Note: the PDK is modified. The flow below ran on IHP SG13G2 with a modified .lib file, in which the cells' delays, pin capacitances and power were randomly rescaled. The results are therefore not those of the original IHP SG13G2. The other PDK files (.lef, .gds, wire RC) are unchanged.

## src/rtl/fp_minmax_stream.sv

```systemverilog
// Streaming min/max reducer over packets of IEEE754 single-precision values.
// Define FP_MINMAX_NAN_EN to screen NaNs out of the ordering and add nan_seen_o.
module fp_minmax_stream #(
  parameter int unsigned IDX_W = 16
) (
  input  logic             clk_i,
  input  logic             rst_ni,
  input  logic             in_valid_i,
  output logic             in_ready_o,
  input  logic [31:0]      in_data_i,
  input  logic             in_last_i,
  output logic             out_valid_o,
  input  logic             out_ready_i,
  output logic [31:0]      min_val_o,
  output logic [31:0]      max_val_o,
  output logic [IDX_W-1:0] min_idx_o,
  output logic [IDX_W-1:0] max_idx_o,
  output logic [IDX_W-1:0] count_o,
  output logic             ovf_o
`ifdef FP_MINMAX_NAN_EN
  ,
  output logic             nan_seen_o
`endif
);

  typedef enum logic [1:0] {StFirst, StAccum, StHold} state_e;

  state_e           state_q;
  logic             in_ready_q;
  logic             out_valid_q;
  logic [31:0]      min_q;
  logic [31:0]      max_q;
  logic [IDX_W-1:0] min_idx_q;
  logic [IDX_W-1:0] max_idx_q;
  logic [IDX_W-1:0] count_q;
  logic [IDX_W-1:0] count_d;
  logic             ovf_q;
  logic             in_fire;
  logic             upd_min;
  logic             upd_max;

  // Sign-magnitude "a < b"; +0 and -0 compare equal.
  function automatic logic fp_lt(input logic [31:0] a, input logic [31:0] b);
    if (a[30:0] == '0 && b[30:0] == '0) return 1'b0;
    if (a[31] != b[31]) return a[31];
    return a[31] ? (a[30:0] > b[30:0]) : (a[30:0] < b[30:0]);
  endfunction

  assign in_fire = in_valid_i && in_ready_q;
  assign count_d = count_q + IDX_W'(1);

`ifdef FP_MINMAX_NAN_EN
  logic is_nan;
  logic nan_seen_q;
  logic nan_only_q;  // every element so far was NaN; next real value seeds both extremes

  assign is_nan  = (in_data_i[30:23] == 8'hFF) && (in_data_i[22:0] != '0);
  assign upd_min = !is_nan && (nan_only_q || fp_lt(in_data_i, min_q));
  assign upd_max = !is_nan && (nan_only_q || fp_lt(max_q, in_data_i));
  assign nan_seen_o = nan_seen_q;
`else
  assign upd_min = fp_lt(in_data_i, min_q);
  assign upd_max = fp_lt(max_q, in_data_i);
`endif

  always_ff @(posedge clk_i or negedge rst_ni) begin
    if (!rst_ni) begin
      state_q     <= StFirst;
      in_ready_q  <= 1'b1;
      out_valid_q <= 1'b0;
      min_q       <= '0;
      max_q       <= '0;
      min_idx_q   <= '0;
      max_idx_q   <= '0;
      count_q     <= '0;
      ovf_q       <= 1'b0;
`ifdef FP_MINMAX_NAN_EN
      nan_seen_q  <= 1'b0;
      nan_only_q  <= 1'b0;
`endif
    end else begin
      unique case (state_q)
        StFirst: begin
          if (in_fire) begin
            min_q     <= in_data_i;
            max_q     <= in_data_i;
            min_idx_q <= '0;
            max_idx_q <= '0;
            count_q   <= IDX_W'(1);
            ovf_q     <= 1'b0;
`ifdef FP_MINMAX_NAN_EN
            nan_seen_q <= is_nan;
            nan_only_q <= is_nan;
`endif
            if (in_last_i) begin
              state_q     <= StHold;
              in_ready_q  <= 1'b0;
              out_valid_q <= 1'b1;
            end else begin
              state_q <= StAccum;
            end
          end
        end
        StAccum: begin
          if (in_fire) begin
            if (upd_min) begin
              min_q     <= in_data_i;
              min_idx_q <= count_q;
            end
            if (upd_max) begin
              max_q     <= in_data_i;
              max_idx_q <= count_q;
            end
`ifdef FP_MINMAX_NAN_EN
            if (is_nan) nan_seen_q <= 1'b1;
            else        nan_only_q <= 1'b0;
`endif
            count_q <= count_d;
            if (count_q == '1) ovf_q <= 1'b1;
            if (in_last_i) begin
              state_q     <= StHold;
              in_ready_q  <= 1'b0;
              out_valid_q <= 1'b1;
            end
          end
        end
        StHold: begin
          if (out_ready_i) begin
            state_q     <= StFirst;
            in_ready_q  <= 1'b1;
            out_valid_q <= 1'b0;
`ifdef FP_MINMAX_NAN_EN
            nan_seen_q  <= 1'b0;
`endif
          end
        end
        default: state_q <= StFirst;
      endcase
    end
  end

  assign in_ready_o  = in_ready_q;
  assign out_valid_o = out_valid_q;
  assign min_val_o   = min_q;
  assign max_val_o   = max_q;
  assign min_idx_o   = min_idx_q;
  assign max_idx_o   = max_idx_q;
  assign count_o     = count_q;
  assign ovf_o       = ovf_q;

endmodule

```

## config.mk

```make
export PLATFORM = ihp-sg13g2
export DESIGN_NAME = fp_minmax_stream
export DESIGN_NICKNAME = d
export VERILOG_FILES = /design/src/rtl/fp_minmax_stream.sv
export SDC_FILE = /design/constraint.sdc
export NUM_CORES = 1
export LEC_CHECK = 0
export BUFFER_PORTS_ARGS = -buffer_cell sg13g2_buf_2
export CORE_MARGIN = 17
export CORE_UTILIZATION = 35
export DETAILED_ROUTE_END_ITERATION = 12
export GPL_TIMING_DRIVEN = 0
export LIB_FILES = /design/modified/sg13g2_stdcell_typ_1p20V_25C.lib
export MAX_ROUTING_LAYER = Metal4
export PLACE_DENSITY = 0.58
export SYNTH_ARGS = -nofsm -noshare
export SYNTH_HDL_FRONTEND = slang
export SYNTH_SLANG_ARGS = --single-unit
```

## constraint.sdc

```tcl
create_clock -name clk_i -period 4.3 [get_ports clk_i]
set_input_delay 0.86 -clock clk_i [delete_from_list [all_inputs] [get_ports clk_i]]
set_output_delay 0.86 -clock clk_i [all_outputs]
set_load 0.03 [all_outputs]
```

## ihp-sg13g2_excerpts/config.mk

```make
# Some lines of ihp-sg13g2/config.mk
# A value set with ?= is a default, which the design's own settings replace.
export DONT_USE_CELLS += \
sg13g2_lgcp_1 \
sg13g2_sighold \
sg13g2_slgcp_1 \
sg13g2_dfrbp_2
export MIN_ROUTING_LAYER    ?= Metal2
export MAX_ROUTING_LAYER    ?= Metal5
```

## ihp-sg13g2_excerpts/tech.lef

```lef
# Some lines of ihp-sg13g2/lef/sg13g2_tech.lef
LAYER Metal1
  TYPE ROUTING ;
  DIRECTION HORIZONTAL ;
  PITCH 0.42 ;
  WIDTH 0.16 ;
END Metal1
LAYER Metal2
  TYPE ROUTING ;
  DIRECTION VERTICAL ;
  PITCH 0.48 ;
  WIDTH 0.20 ;
END Metal2
LAYER Metal3
  TYPE ROUTING ;
  DIRECTION HORIZONTAL ;
  PITCH 0.42 ;
  WIDTH 0.20 ;
END Metal3
LAYER Metal4
  TYPE ROUTING ;
  DIRECTION VERTICAL ;
  PITCH 0.48 ;
  WIDTH 0.20 ;
END Metal4
LAYER Metal5
  TYPE ROUTING ;
  DIRECTION HORIZONTAL ;
  PITCH 0.42 ;
  WIDTH 0.20 ;
END Metal5
# Some lines of ihp-sg13g2/lef/sg13g2_stdcell.lef
SITE CoreSite
  CLASS CORE ;
  SIZE 0.48 BY 3.78 ;
END CoreSite
```

## ihp-sg13g2_excerpts/setRC.tcl

```tcl
# Some lines of ihp-sg13g2/setRC.tcl
# kohm/um and pF/um, for estimates until the routed wires are extracted.
set_layer_rc -layer Metal2 -resistance 2.53519E-03 -capacitance 1.69121E-04
set_layer_rc -layer Metal3 -resistance 1.54329E-03 -capacitance 1.82832E-04
set_layer_rc -layer Metal4 -resistance 6.31424E-04 -capacitance 1.66454E-04
set_layer_rc -layer Metal5 -resistance 6.84051E-04 -capacitance 8.57431E-05
set_wire_rc -signal -resistance 2.07259E-03 -capacitance 1.73072E-04
set_wire_rc -clock -resistance 2.48603E-03 -capacitance 1.44812E-04
```

## ihp-sg13g2_excerpts/modified/cells.lib

```liberty
/* Modified .lib (not the original IHP SG13G2 values) */
/* Excerpt of the modified library that the flow read. Cells: for some kinds of gate, the type with
   the most instances after synthesis. Some cells of the worst setup path after layout are included.
   Delay tables are given for some arcs of that path, cut to the rows and columns near its slews and
   loads. Of an arc's conditions, only those that set its delay on the path are kept. The other
   tables are samples, cut to their first index points. Everything else is left out. */
/* /design/modified/sg13g2_stdcell_typ_1p20V_25C.lib (modified) */
library (sg13g2_stdcell_typ_1p20V_25C) {
  delay_model : table_lookup;
  capacitive_load_unit (1,pf);
  leakage_power_unit : "1pW";
  time_unit : "1ns";
  voltage_unit : "1V";
  nom_voltage : 1.2;
  power_lut_template (POWER_7x7ds1) {
    variable_1 : input_transition_time;
    variable_2 : total_output_net_capacitance;
  }
  lu_table_template (TIMING_DELAY_7x7ds1) {
    variable_1 : input_net_transition;
    variable_2 : total_output_net_capacitance;
  }
  power_lut_template (passive_POWER_7x1ds1) {
    variable_1 : input_transition_time;
  }
  cell (sg13g2_a21o_1) {
    area : 12.7008;
    cell_leakage_power : 215.283;
    pin (X) {
      direction : "output";
      function : "((A1*A2)+B1)";
      timing () {
        related_pin : "A2";
        timing_sense : positive_unate;
        timing_type : combinational;
        when : "!B1";
        cell_rise (TIMING_DELAY_7x7ds1) {
          index_1 ("0.0186, 0.0966");
          index_2 ("0.001, 0.0234");
          values ( \
            "0.0990884, 0.181675", \
            "0.137956, 0.221039" \
          );
        }
      }
    }
    pin (A1) {
      direction : "input";
      capacitance : 0.00277193;
      rise_capacitance : 0.00276418;
      fall_capacitance : 0.00277969;
    }
    pin (A2) {
      direction : "input";
      capacitance : 0.00286349;
      rise_capacitance : 0.00290842;
      fall_capacitance : 0.00281855;
    }
    pin (B1) {
      direction : "input";
      capacitance : 0.00268426;
      rise_capacitance : 0.00274988;
      fall_capacitance : 0.00261866;
    }
  }
  cell (sg13g2_and2_1) {
    area : 9.072;
    cell_leakage_power : 211.919;
    pin (X) {
      direction : "output";
      function : "(A*B)";
      timing () {
        related_pin : "A";
        timing_sense : positive_unate;
        timing_type : combinational;
        cell_rise (TIMING_DELAY_7x7ds1) {
          index_1 ("0.0186, 0.0966");
          index_2 ("0.001, 0.0234, 0.039");
          values ( \
            "0.0967943, 0.19722, 0.261026", \
            "0.143791, 0.245638, 0.309333" \
          );
        }
      }
    }
    pin (A) {
      direction : "input";
      capacitance : 0.00266969;
      rise_capacitance : 0.00267159;
      fall_capacitance : 0.00266778;
    }
    pin (B) {
      direction : "input";
      capacitance : 0.00266293;
      rise_capacitance : 0.00271897;
      fall_capacitance : 0.00260688;
    }
  }
  cell (sg13g2_buf_1) {
    area : 7.2576;
    cell_leakage_power : 141.206;
    pin (X) {
      direction : "output";
      function : "A";
    }
    pin (A) {
      direction : "input";
      capacitance : 0.00230866;
      rise_capacitance : 0.00233858;
      fall_capacitance : 0.00227873;
    }
  }
  cell (sg13g2_buf_2) {
    area : 9.072;
    pin (X) {
      direction : "output";
      function : "A";
      timing () {
        related_pin : "A";
        timing_sense : positive_unate;
        timing_type : combinational;
        cell_fall (TIMING_DELAY_7x7ds1) {
          index_1 ("0.0186, 0.0966, 0.174");
          index_2 ("0.001, 0.0468");
          values ( \
            "0.0915716, 0.183852", \
            "0.145993, 0.240224", \
            "0.181773, 0.27886" \
          );
        }
      }
    }
    pin (A) {
      direction : "input";
      capacitance : 0.00267165;
      rise_capacitance : 0.00271626;
      fall_capacitance : 0.00262703;
    }
  }
  cell (sg13g2_dfrbpq_1) {
    area : 48.9888;
    cell_leakage_power : 1424.34;
    pin (Q) {
      direction : "output";
      function : "IQ";
      timing () {
        related_pin : "CLK";
        timing_sense : non_unate;
        timing_type : rising_edge;
        cell_rise (TIMING_DELAY_7x7ds1) {
          index_1 ("0.0186, 0.0966, 0.174");
          index_2 ("0.001, 0.0234, 0.039");
          values ( \
            "0.232905, 0.330118, 0.394659", \
            "0.288886, 0.386956, 0.45167", \
            "0.327132, 0.425023, 0.48972" \
          );
        }
      }
    }
    pin (CLK) {
      direction : "input";
      capacitance : 0.00274198;
      rise_capacitance : 0.00293966;
      fall_capacitance : 0.00251136;
      internal_power () {
        rise_power (passive_POWER_7x1ds1) {
          index_1 ("0.0186, 0.0966");
          values ( \
            "0.010384, 0.0100209" \
          );
        }
      }
    }
    pin (D) {
      direction : "input";
      capacitance : 0.00140542;
      rise_capacitance : 0.00139543;
      fall_capacitance : 0.00141542;
    }
    pin (RESET_B) {
      direction : "input";
      capacitance : 0.00503579;
      rise_capacitance : 0.00504562;
      fall_capacitance : 0.0050276;
    }
    ff (IQ,IQN) {
      clear : "RESET_B'";
      clocked_on : "CLK";
      next_state : "D";
    }
  }
  cell (sg13g2_inv_1) {
    area : 5.4432;
    cell_leakage_power : 98.285;
    pin (Y) {
      direction : "output";
      function : "!(A)";
      timing () {
        related_pin : "A";
        timing_sense : negative_unate;
        timing_type : combinational;
        cell_rise (TIMING_DELAY_7x7ds1) {
          index_1 ("0.0186, 0.0966");
          index_2 ("0.001, 0.0234, 0.039");
          values ( \
            "0.0318753, 0.13159, 0.198612", \
            "0.0617418, 0.197437, 0.26713" \
          );
        }
      }
    }
    pin (A) {
      direction : "input";
      capacitance : 0.00395708;
      rise_capacitance : 0.0040285;
      fall_capacitance : 0.00388568;
    }
  }
  cell (sg13g2_mux2_1) {
    area : 18.144;
    cell_leakage_power : 386.752;
    pin (X) {
      direction : "output";
      function : "(!S*A0)+(S*A1)";
      timing () {
        related_pin : "S";
        timing_sense : negative_unate;
        timing_type : combinational;
        when : "(A0 * !A1)";
        cell_fall (TIMING_DELAY_7x7ds1) {
          index_1 ("0.0186, 0.0966, 0.174");
          index_2 ("0.001, 0.0234, 0.039");
          values ( \
            "0.198208, 0.292698, 0.34436", \
            "0.245949, 0.340336, 0.392172", \
            "0.27637, 0.370589, 0.422638" \
          );
        }
      }
      internal_power () {
        related_pin : "S";
        rise_power (POWER_7x7ds1) {
          index_1 ("0.0186, 0.0966");
          index_2 ("0.001, 0.0234, 0.039");
          values ( \
            "0.00726142, 0.0075659, 0.0075879", \
            "0.00718834, 0.00747738, 0.0075241" \
          );
        }
      }
    }
    pin (A0) {
      direction : "input";
      capacitance : 0.00319763;
      rise_capacitance : 0.00324646;
      fall_capacitance : 0.00314879;
    }
    pin (A1) {
      direction : "input";
      capacitance : 0.0033173;
      rise_capacitance : 0.00336594;
      fall_capacitance : 0.00326867;
    }
    pin (S) {
      direction : "input";
      capacitance : 0.00580786;
      rise_capacitance : 0.00586108;
      fall_capacitance : 0.00575463;
    }
  }
  cell (sg13g2_nand2b_1) {
    area : 9.072;
    cell_leakage_power : 213.506;
    pin (Y) {
      direction : "output";
      function : "!(!A_N*B)";
      timing () {
        related_pin : "A_N";
        timing_sense : positive_unate;
        timing_type : combinational;
        cell_rise (TIMING_DELAY_7x7ds1) {
          index_1 ("0.0186, 0.0966, 0.174");
          index_2 ("0.001, 0.0234");
          values ( \
            "0.0869901, 0.19633", \
            "0.142687, 0.25298", \
            "0.177813, 0.289115" \
          );
        }
      }
    }
    pin (A_N) {
      direction : "input";
      capacitance : 0.00264577;
      rise_capacitance : 0.00268108;
      fall_capacitance : 0.00261047;
    }
    pin (B) {
      direction : "input";
      capacitance : 0.00356994;
      rise_capacitance : 0.00370958;
      fall_capacitance : 0.00343031;
    }
  }
  cell (sg13g2_nor2_1) {
    area : 7.2576;
    cell_leakage_power : 108.63;
    pin (Y) {
      direction : "output";
      function : "!(A+B)";
    }
    pin (A) {
      direction : "input";
      capacitance : 0.00407451;
      rise_capacitance : 0.00403632;
      fall_capacitance : 0.0041127;
    }
    pin (B) {
      direction : "input";
      capacitance : 0.00391154;
      rise_capacitance : 0.00401031;
      fall_capacitance : 0.00381276;
    }
  }
  cell (sg13g2_nor4_2) {
    area : 21.7728;
    pin (Y) {
      direction : "output";
      function : "!(A+B+C+D)";
      timing () {
        related_pin : "A";
        timing_sense : negative_unate;
        timing_type : combinational;
        cell_rise (TIMING_DELAY_7x7ds1) {
          index_1 ("0.0186, 0.0966");
          index_2 ("0.001, 0.0468");
          values ( \
            "0.209064, 0.725894", \
            "0.256921, 0.774786" \
          );
        }
      }
    }
    pin (A) {
      direction : "input";
      capacitance : 0.0077169;
      rise_capacitance : 0.00762775;
      fall_capacitance : 0.00780604;
    }
    pin (B) {
      direction : "input";
      capacitance : 0.00766099;
      rise_capacitance : 0.00763775;
      fall_capacitance : 0.00768423;
    }
    pin (C) {
      direction : "input";
      capacitance : 0.00760056;
      rise_capacitance : 0.0076382;
      fall_capacitance : 0.00756292;
    }
    pin (D) {
      direction : "input";
      capacitance : 0.00741552;
      rise_capacitance : 0.00766303;
      fall_capacitance : 0.00716801;
    }
  }
  cell (sg13g2_o21ai_1) {
    area : 9.072;
    cell_leakage_power : 253.28;
    pin (Y) {
      direction : "output";
      function : "!((A1+A2)*B1)";
      timing () {
        related_pin : "A2";
        timing_sense : negative_unate;
        timing_type : combinational;
        cell_rise (TIMING_DELAY_7x7ds1) {
          index_1 ("0.174, 0.3294, 0.6408, 1.263");
          index_2 ("0.001, 0.0234, 0.039");
          values ( \
            "0.155215, 0.410117, 0.564789", \
            "0.197806, 0.502634, 0.66642", \
            "0.260666, 0.650345, 0.844276", \
            "0.351821, 0.862037, 1.10674" \
          );
        }
      }
      internal_power () {
        related_pin : "B1";
        rise_power (POWER_7x7ds1) {
          index_1 ("0.0186, 0.0966");
          index_2 ("0.001, 0.0234, 0.039");
          values ( \
            "0.00157079, 0.00204713, 0.00204006", \
            "0.00142854, 0.00182821, 0.00186435" \
          );
        }
      }
    }
    pin (A1) {
      direction : "input";
      capacitance : 0.0034727;
      rise_capacitance : 0.00356811;
      fall_capacitance : 0.00337729;
    }
    pin (A2) {
      direction : "input";
      capacitance : 0.00344082;
      rise_capacitance : 0.00363337;
      fall_capacitance : 0.00324827;
    }
    pin (B1) {
      direction : "input";
      capacitance : 0.00330592;
      rise_capacitance : 0.00339861;
      fall_capacitance : 0.00321323;
    }
  }
  cell (sg13g2_or4_1) {
    area : 14.5152;
    cell_leakage_power : 342.541;
    pin (X) {
      direction : "output";
      function : "(A+B+C+D)";
      timing () {
        related_pin : "A";
        timing_sense : positive_unate;
        timing_type : combinational;
        cell_rise (TIMING_DELAY_7x7ds1) {
          index_1 ("0.0186, 0.0966");
          index_2 ("0.001, 0.0234");
          values ( \
            "0.0776825, 0.15777", \
            "0.127224, 0.207136" \
          );
        }
      }
    }
    pin (A) {
      direction : "input";
      capacitance : 0.00266549;
      rise_capacitance : 0.00267905;
      fall_capacitance : 0.00265192;
    }
    pin (B) {
      direction : "input";
      capacitance : 0.00257206;
      rise_capacitance : 0.00260822;
      fall_capacitance : 0.00253592;
    }
    pin (C) {
      direction : "input";
      capacitance : 0.00253832;
      rise_capacitance : 0.00259083;
      fall_capacitance : 0.00248582;
    }
    pin (D) {
      direction : "input";
      capacitance : 0.00245376;
      rise_capacitance : 0.00256117;
      fall_capacitance : 0.00234635;
    }
  }
  cell (sg13g2_xnor2_1) {
    area : 14.5152;
    cell_leakage_power : 496.656;
    pin (Y) {
      direction : "output";
      function : "!(A^B)";
      timing () {
        related_pin : "A";
        timing_sense : non_unate;
        timing_type : combinational;
        cell_rise (TIMING_DELAY_7x7ds1) {
          index_1 ("0.0186, 0.0966");
          index_2 ("0.001, 0.0234, 0.039");
          values ( \
            "0.0620116, 0.212513, 0.315036", \
            "0.0934091, 0.249185, 0.352122" \
          );
        }
      }
    }
    pin (A) {
      direction : "input";
      capacitance : 0.00601532;
      rise_capacitance : 0.00605083;
      fall_capacitance : 0.0059798;
    }
    pin (B) {
      direction : "input";
      capacitance : 0.00544449;
      rise_capacitance : 0.00546728;
      fall_capacitance : 0.0054217;
    }
  }
}
```

# results with the modified .lib
# The excerpt's cells in the synthesized netlist
# synth_cells_by_type
cell	count	area_um2
dfrbpq_1	117	5731.7
mux2_1	68	1233.8
inv_1	63	342.9
o21ai_1	57	517.1
nand2b_1	51	462.7
nor2_1	42	304.8
buf_1	33	239.5
a21o_1	28	355.6
xnor2_1	19	275.8
buf_2	18	163.3
and2_1	9	81.6
nor4_2	3	65.3
or4_1	3	43.5
types not in the excerpt (18)	248	2617.6
total	759	12435.3

# Slew, load and delay along the final worst setup path
# Extracted parasitics: loads include the wires, and delays are computed at the effective capacitance, not at the whole load.
# layout_launch
path_type	input port to flip-flop
port_arrival_ns	0.8600
# layout_path_arcs
cell	pins	edges	input_wire_delay_ns	input_transition_ns	load_cap_pF	arc_delay_ns	out_arrival_ns
buf_8	A to X	rise to rise	0.0001	0.0003	0.0156	0.0790	0.9392
buf_8	A to X	rise to rise	0.0002	0.0304	0.0470	0.1191	1.0584
nand2b_1	A_N to Y	rise to rise	0.0004	0.0536	0.0095	0.1537	1.2125
nand4_1	B to Y	rise to fall	0.0001	0.1006	0.0044	0.2102	1.4228
buf_2	A to X	fall to fall	0.0000	0.1598	0.0145	0.2036	1.6264
nor4_2	A to Y	fall to rise	0.0002	0.0579	0.0104	0.3390	1.9657
nand4_1	A to Y	rise to fall	0.0001	0.2911	0.0174	0.4805	2.4463
o21ai_1	A2 to Y	fall to rise	0.0005	0.4296	0.0143	0.4147	2.8614
nor2_2	B to Y	rise to fall	0.0002	0.3284	0.0082	0.1679	3.0295
nor4_2	C to Y	fall to rise	0.0000	0.1313	0.0127	0.3653	3.3948
buf_4	A to X	rise to rise	0.0002	0.3247	0.0171	0.2990	3.6941
a21o_1	A2 to X	rise to rise	0.0002	0.0711	0.0107	0.1612	3.8554
buf_8	A to X	rise to rise	0.0001	0.0720	0.0400	0.1455	4.0010
buf_8	A to X	rise to rise	0.0006	0.0514	0.0452	0.1333	4.1348
buf_16	A to X	rise to rise	0.0009	0.0536	0.0506	0.1240	4.2597
mux2_1	S to X	rise to fall	0.0007	0.0411	0.0045	0.2267	4.4871
# layout_capture
t_arrival_ns	4.4871
required_ns	4.7172
path_slack_ns	0.2301

# results with the modified .lib
==> impl_metrics.env <==
export IMPL_hold_depth=1
export IMPL_cts_tree="done"
export IMPL_cp_end_kind="flip-flop"
export IMPL_clkLatencyLatePin_ps=610
export IMPL_min_from="max_idx_o[11]$_DFFE_PN0P_"
export IMPL_area_growth_pct=29.2
export IMPL_drtIter0Drc=297
export IMPL_slowest_stage="nand4_1"
export IMPL_p_clk_share_pct=26.5
export IMPL_multiInputGateArea_sq_mm=0.00584
export IMPL_vias=6297
export IMPL_portBuffers=119
export IMPL_p_sw_share_pct=34.7
export IMPL_die_y_um=222
export IMPL_synthTopCellsByCount="117 x dfrbpq_1, 68 x mux2_1, 63 x inv_1, 57 x o21ai_1, 51 x nand2b_1"
export IMPL_h_tree_depth=5
export IMPL_power_density_mw_per_mm2=321
export IMPL_fin_area_sq_mm=0.0161
export IMPL_cpPeakStageDelay_ps=480
export IMPL_crit_type="in -> reg"
export IMPL_vias_per_cell=6.25
export IMPL_regArea_sq_mm=0.00574
export IMPL_synth_top_cell_by_area="dfrbpq_1"
export IMPL_drive_gt1_share_pct=26.3
export IMPL_synth_area_top_cells="dfrbpq_1 46%, mux2_1 9.9%, o21ai_1 4.2%"
export IMPL_worstPathCellList="buf_8 > buf_8 > nand2b_1 > nand4_1 > buf_2 > nor4_2 > nand4_1 > o21ai_1 > nor2_2 > nor4_2 > buf_4 > a21o_1 > buf_8 > buf_8 > buf_16 > mux2_1"
export IMPL_worstRegToRegCells=14
export IMPL_fin_crit_sh_pct=94.6
export IMPL_core_area_sq_mm=0.0349
export IMPL_clk_pin_slew_ps=30
export IMPL_required_ps=4720
export IMPL_ys_ff_latch=117
export IMPL_crit_start="in_data_i[13]"
export IMPL_hold_buffers=0
export IMPL_yosysUniqueCellTypes=31
export IMPL_finalCriticalPeriod_ps=4070
export IMPL_clockBufferDepth=3
export IMPL_grt_max_degree=17
export IMPL_rsz0062_at_grt="true"
export IMPL_status="complete, but fails checks"
export IMPL_start_kind="primary input"
export IMPL_maxSlewViolCount=0
export IMPL_synth_cells=759
export IMPL_hold_violations=0
export IMPL_r2r_start="max_val_o[14]$_DFFE_PN0P_"
export IMPL_grt_antenna_before_repair=0
export IMPL_initial_core_util_pct=35.7
export IMPL_grt_pass1_vias=6645
export IMPL_yosys_warnings=1
export IMPL_ant_nets=0
export IMPL_power_switching_uw=1790
export IMPL_routedWlPerCell_um=33.2
export IMPL_failed_checks="max-fanout violations"
export IMPL_wl_mm=33.5
export IMPL_relSlewSlack_pct=78.1
export IMPL_cellInternalPower_uw=3370
export IMPL_diodes=0
export IMPL_numCtsBuffers=49
export IMPL_dpl_hpwl_mm=25.6
export IMPL_die_x_um=222
export IMPL_synth_top_area_share_pct=46.1
export IMPL_syn_cell_area_sq_mm=0.0124
export IMPL_grt_pass1_wl_mm=49.6
export IMPL_hp_class="reg -> reg"
export IMPL_dpl_cell_area_sq_mm=0.0138
export IMPL_seq_area_frac_synth_pct=46.1
export IMPL_tap_cell_count=0
export IMPL_cts_sinks=117
export IMPL_ios=152
export IMPL_ir_drop_mv=7.26
export IMPL_die_area_sq_mm=0.0495
export IMPL_critPathArrivalTime_ps=4490
export IMPL_rows=49
export IMPL_drv_cap=0
export IMPL_finalSetupViolations=0
export IMPL_p_seq_share_pct=43.6
export IMPL_drv_fanout=1
export IMPL_crit_fanout=8
export IMPL_n_fill_cell=2096
export IMPL_first_pass_iters=4
export IMPL_cpMostUsedCell="buf_8"
export IMPL_track_usage_pct=12.3
export IMPL_overflow=0
export IMPL_cts_root_buf="buf_8"
export IMPL_synth_most_common_cell="dfrbpq_1"
export IMPL_power_leakage_uw=1.72
export IMPL_fin_cells=1008
export IMPL_placedCellCount=924
export IMPL_synth_flop_cell="dfrbpq_1"
export IMPL_comb_power_share_pct=29.8
export IMPL_worstMarginPinSlew_ps=549
export IMPL_clock_skew_ps=14.9
export IMPL_drcViolationCount=0
export IMPL_nNetsFinal=1036
export IMPL_avgSynthCellArea_sq_um=16.4
export IMPL_gp_congestion=0.633
export IMPL_synth_net_count=796
export IMPL_fmax_mhz=246
[repair_timing]
action,in CTS,in global routing
setup buffers,19,9
resized for setup,24,42
pin swaps,10,18
setup endpoints to repair,91,68
[area by class of cell]
class                   count  area share (%)
multi-input cells         509            36.3
flip-flops and latches    117            35.7
repair buffers            189            11.1
clock buffers              60            9.98
plain buffers              70            4.78
inverters                  63            2.13
[stage by stage]
| stage | total power (uW) | worst slack (ps) | hold WS, ps | util (%) | TNS [ps] |
|---|---|---|---|---|---|
| 3_3_place_gp | 3710 | -1130 | 423 | 38.8 | -70060 |
| 4_1_cts | 5150 | 12.1 | 442 | 45.1 | 0 |
| 3_5_place_dp | 3740 | -1490 | 426 | 39.7 | -106540 |
| 6_report | 5160 | 230 | 436 | 46.1 | 0 |
| 2_1_floorplan | 3160 | 41.8 | 406 | - | 0 |
| 5_1_grt | 5420 | -25.7 | 455 | 46.1 | -111 |
[cells in the final DEF, fill, tap and decap left out, types with 19 or more instances in the layout]
| cell type | n |
|---|---|
| o21ai_1 | 57 |
| nor2b_1 | 31 |
| buf_1 | 79 |
| a21o_1 | 28 |
| a21oi_1 | 21 |
| nand2b_1 | 51 |
| buf_8 | 42 |
| nand4_1 | 35 |
| mux2_1 | 68 |
| nand2_1 | 30 |
| xnor2_1 | 19 |
| dfrbpq_1 | 115 |
| nor4_2 | 19 |
| buf_4 | 19 |
| nor2_1 | 40 |
| inv_1 | 63 |
| buf_16 | 19 |
| nor4_1 | 19 |
| buf_2 | 160 |
[flip-flops by register name, summed over array words and instances, names as in the netlist]
| register | cells |
|---|---|
| count_o | 16 |
| in_ready_o | 1 |
| max_idx_o | 16 |
| max_val_o | 32 |
| min_idx_o | 16 |
| min_val_o | 32 |
| out_valid_o | 1 |
| ovf_o | 1 |
| state_q | 2 |
[worst max-delay path, delay by kind of cell]
kind                   cells  cell delay [ps]
AOI/OAI and AO/OA          2              570
buffers and inverters      7             1100
muxes                      1              230
and+or+nand+nor            6             1720
[routing by layer]
metal   vias up  GRT usage [%]  routed length, um
Metal2     2974           22.0              17800
Metal4        0              0                698
Metal3      109           14.4              15000
Metal1     3214              -                  -
Metal5        -              -                  0
[power groups by stage]
stage          registers (uW)  logic, uW  clock network (uW)
6_report                 2250       1540                1370
2_1_floorplan            2500        659                   0
4_1_cts                  2240       1530                1380
5_1_grt                  2310       1680                1430
3_3_place_gp             2260       1450                   0
3_5_place_dp             2250       1480                   0
[final timing paths]
check	end	slack (ps)
worst max-delay path	max_val_o[22]$_DFFE_PN0P_	230
worst min-delay path	max_idx_o[11]$_DFFE_PN0P_	440
worst max register to register	max_val_o[22]$_DFFE_PN0P_	340
worst min register to register	max_idx_o[11]$_DFFE_PN0P_	440
max in group asynchronous	max_val_o[16]$_DFFE_PN0P_	1950
min in group asynchronous	max_val_o[30]$_DFFE_PN0P_	970
[cells by family (layout without fill, tap and decap cells)]
| kind of cell | after synthesis | after routing | share of synthesized area, % |
|---|---|---|---|
| buffers and inverters | 133 | 382 | 8.51 |
| multiplexers | 68 | 68 | 9.92 |
| flip-flops | 117 | 117 | 46.1 |
| AND/OR/NAND/NOR | 283 | 283 | 21.3 |
| XOR/XNOR | 27 | 27 | 3.15 |
| AO/OA/AOI/OAI | 131 | 131 | 11.0 |
Power figures use the tool's default switching activity.
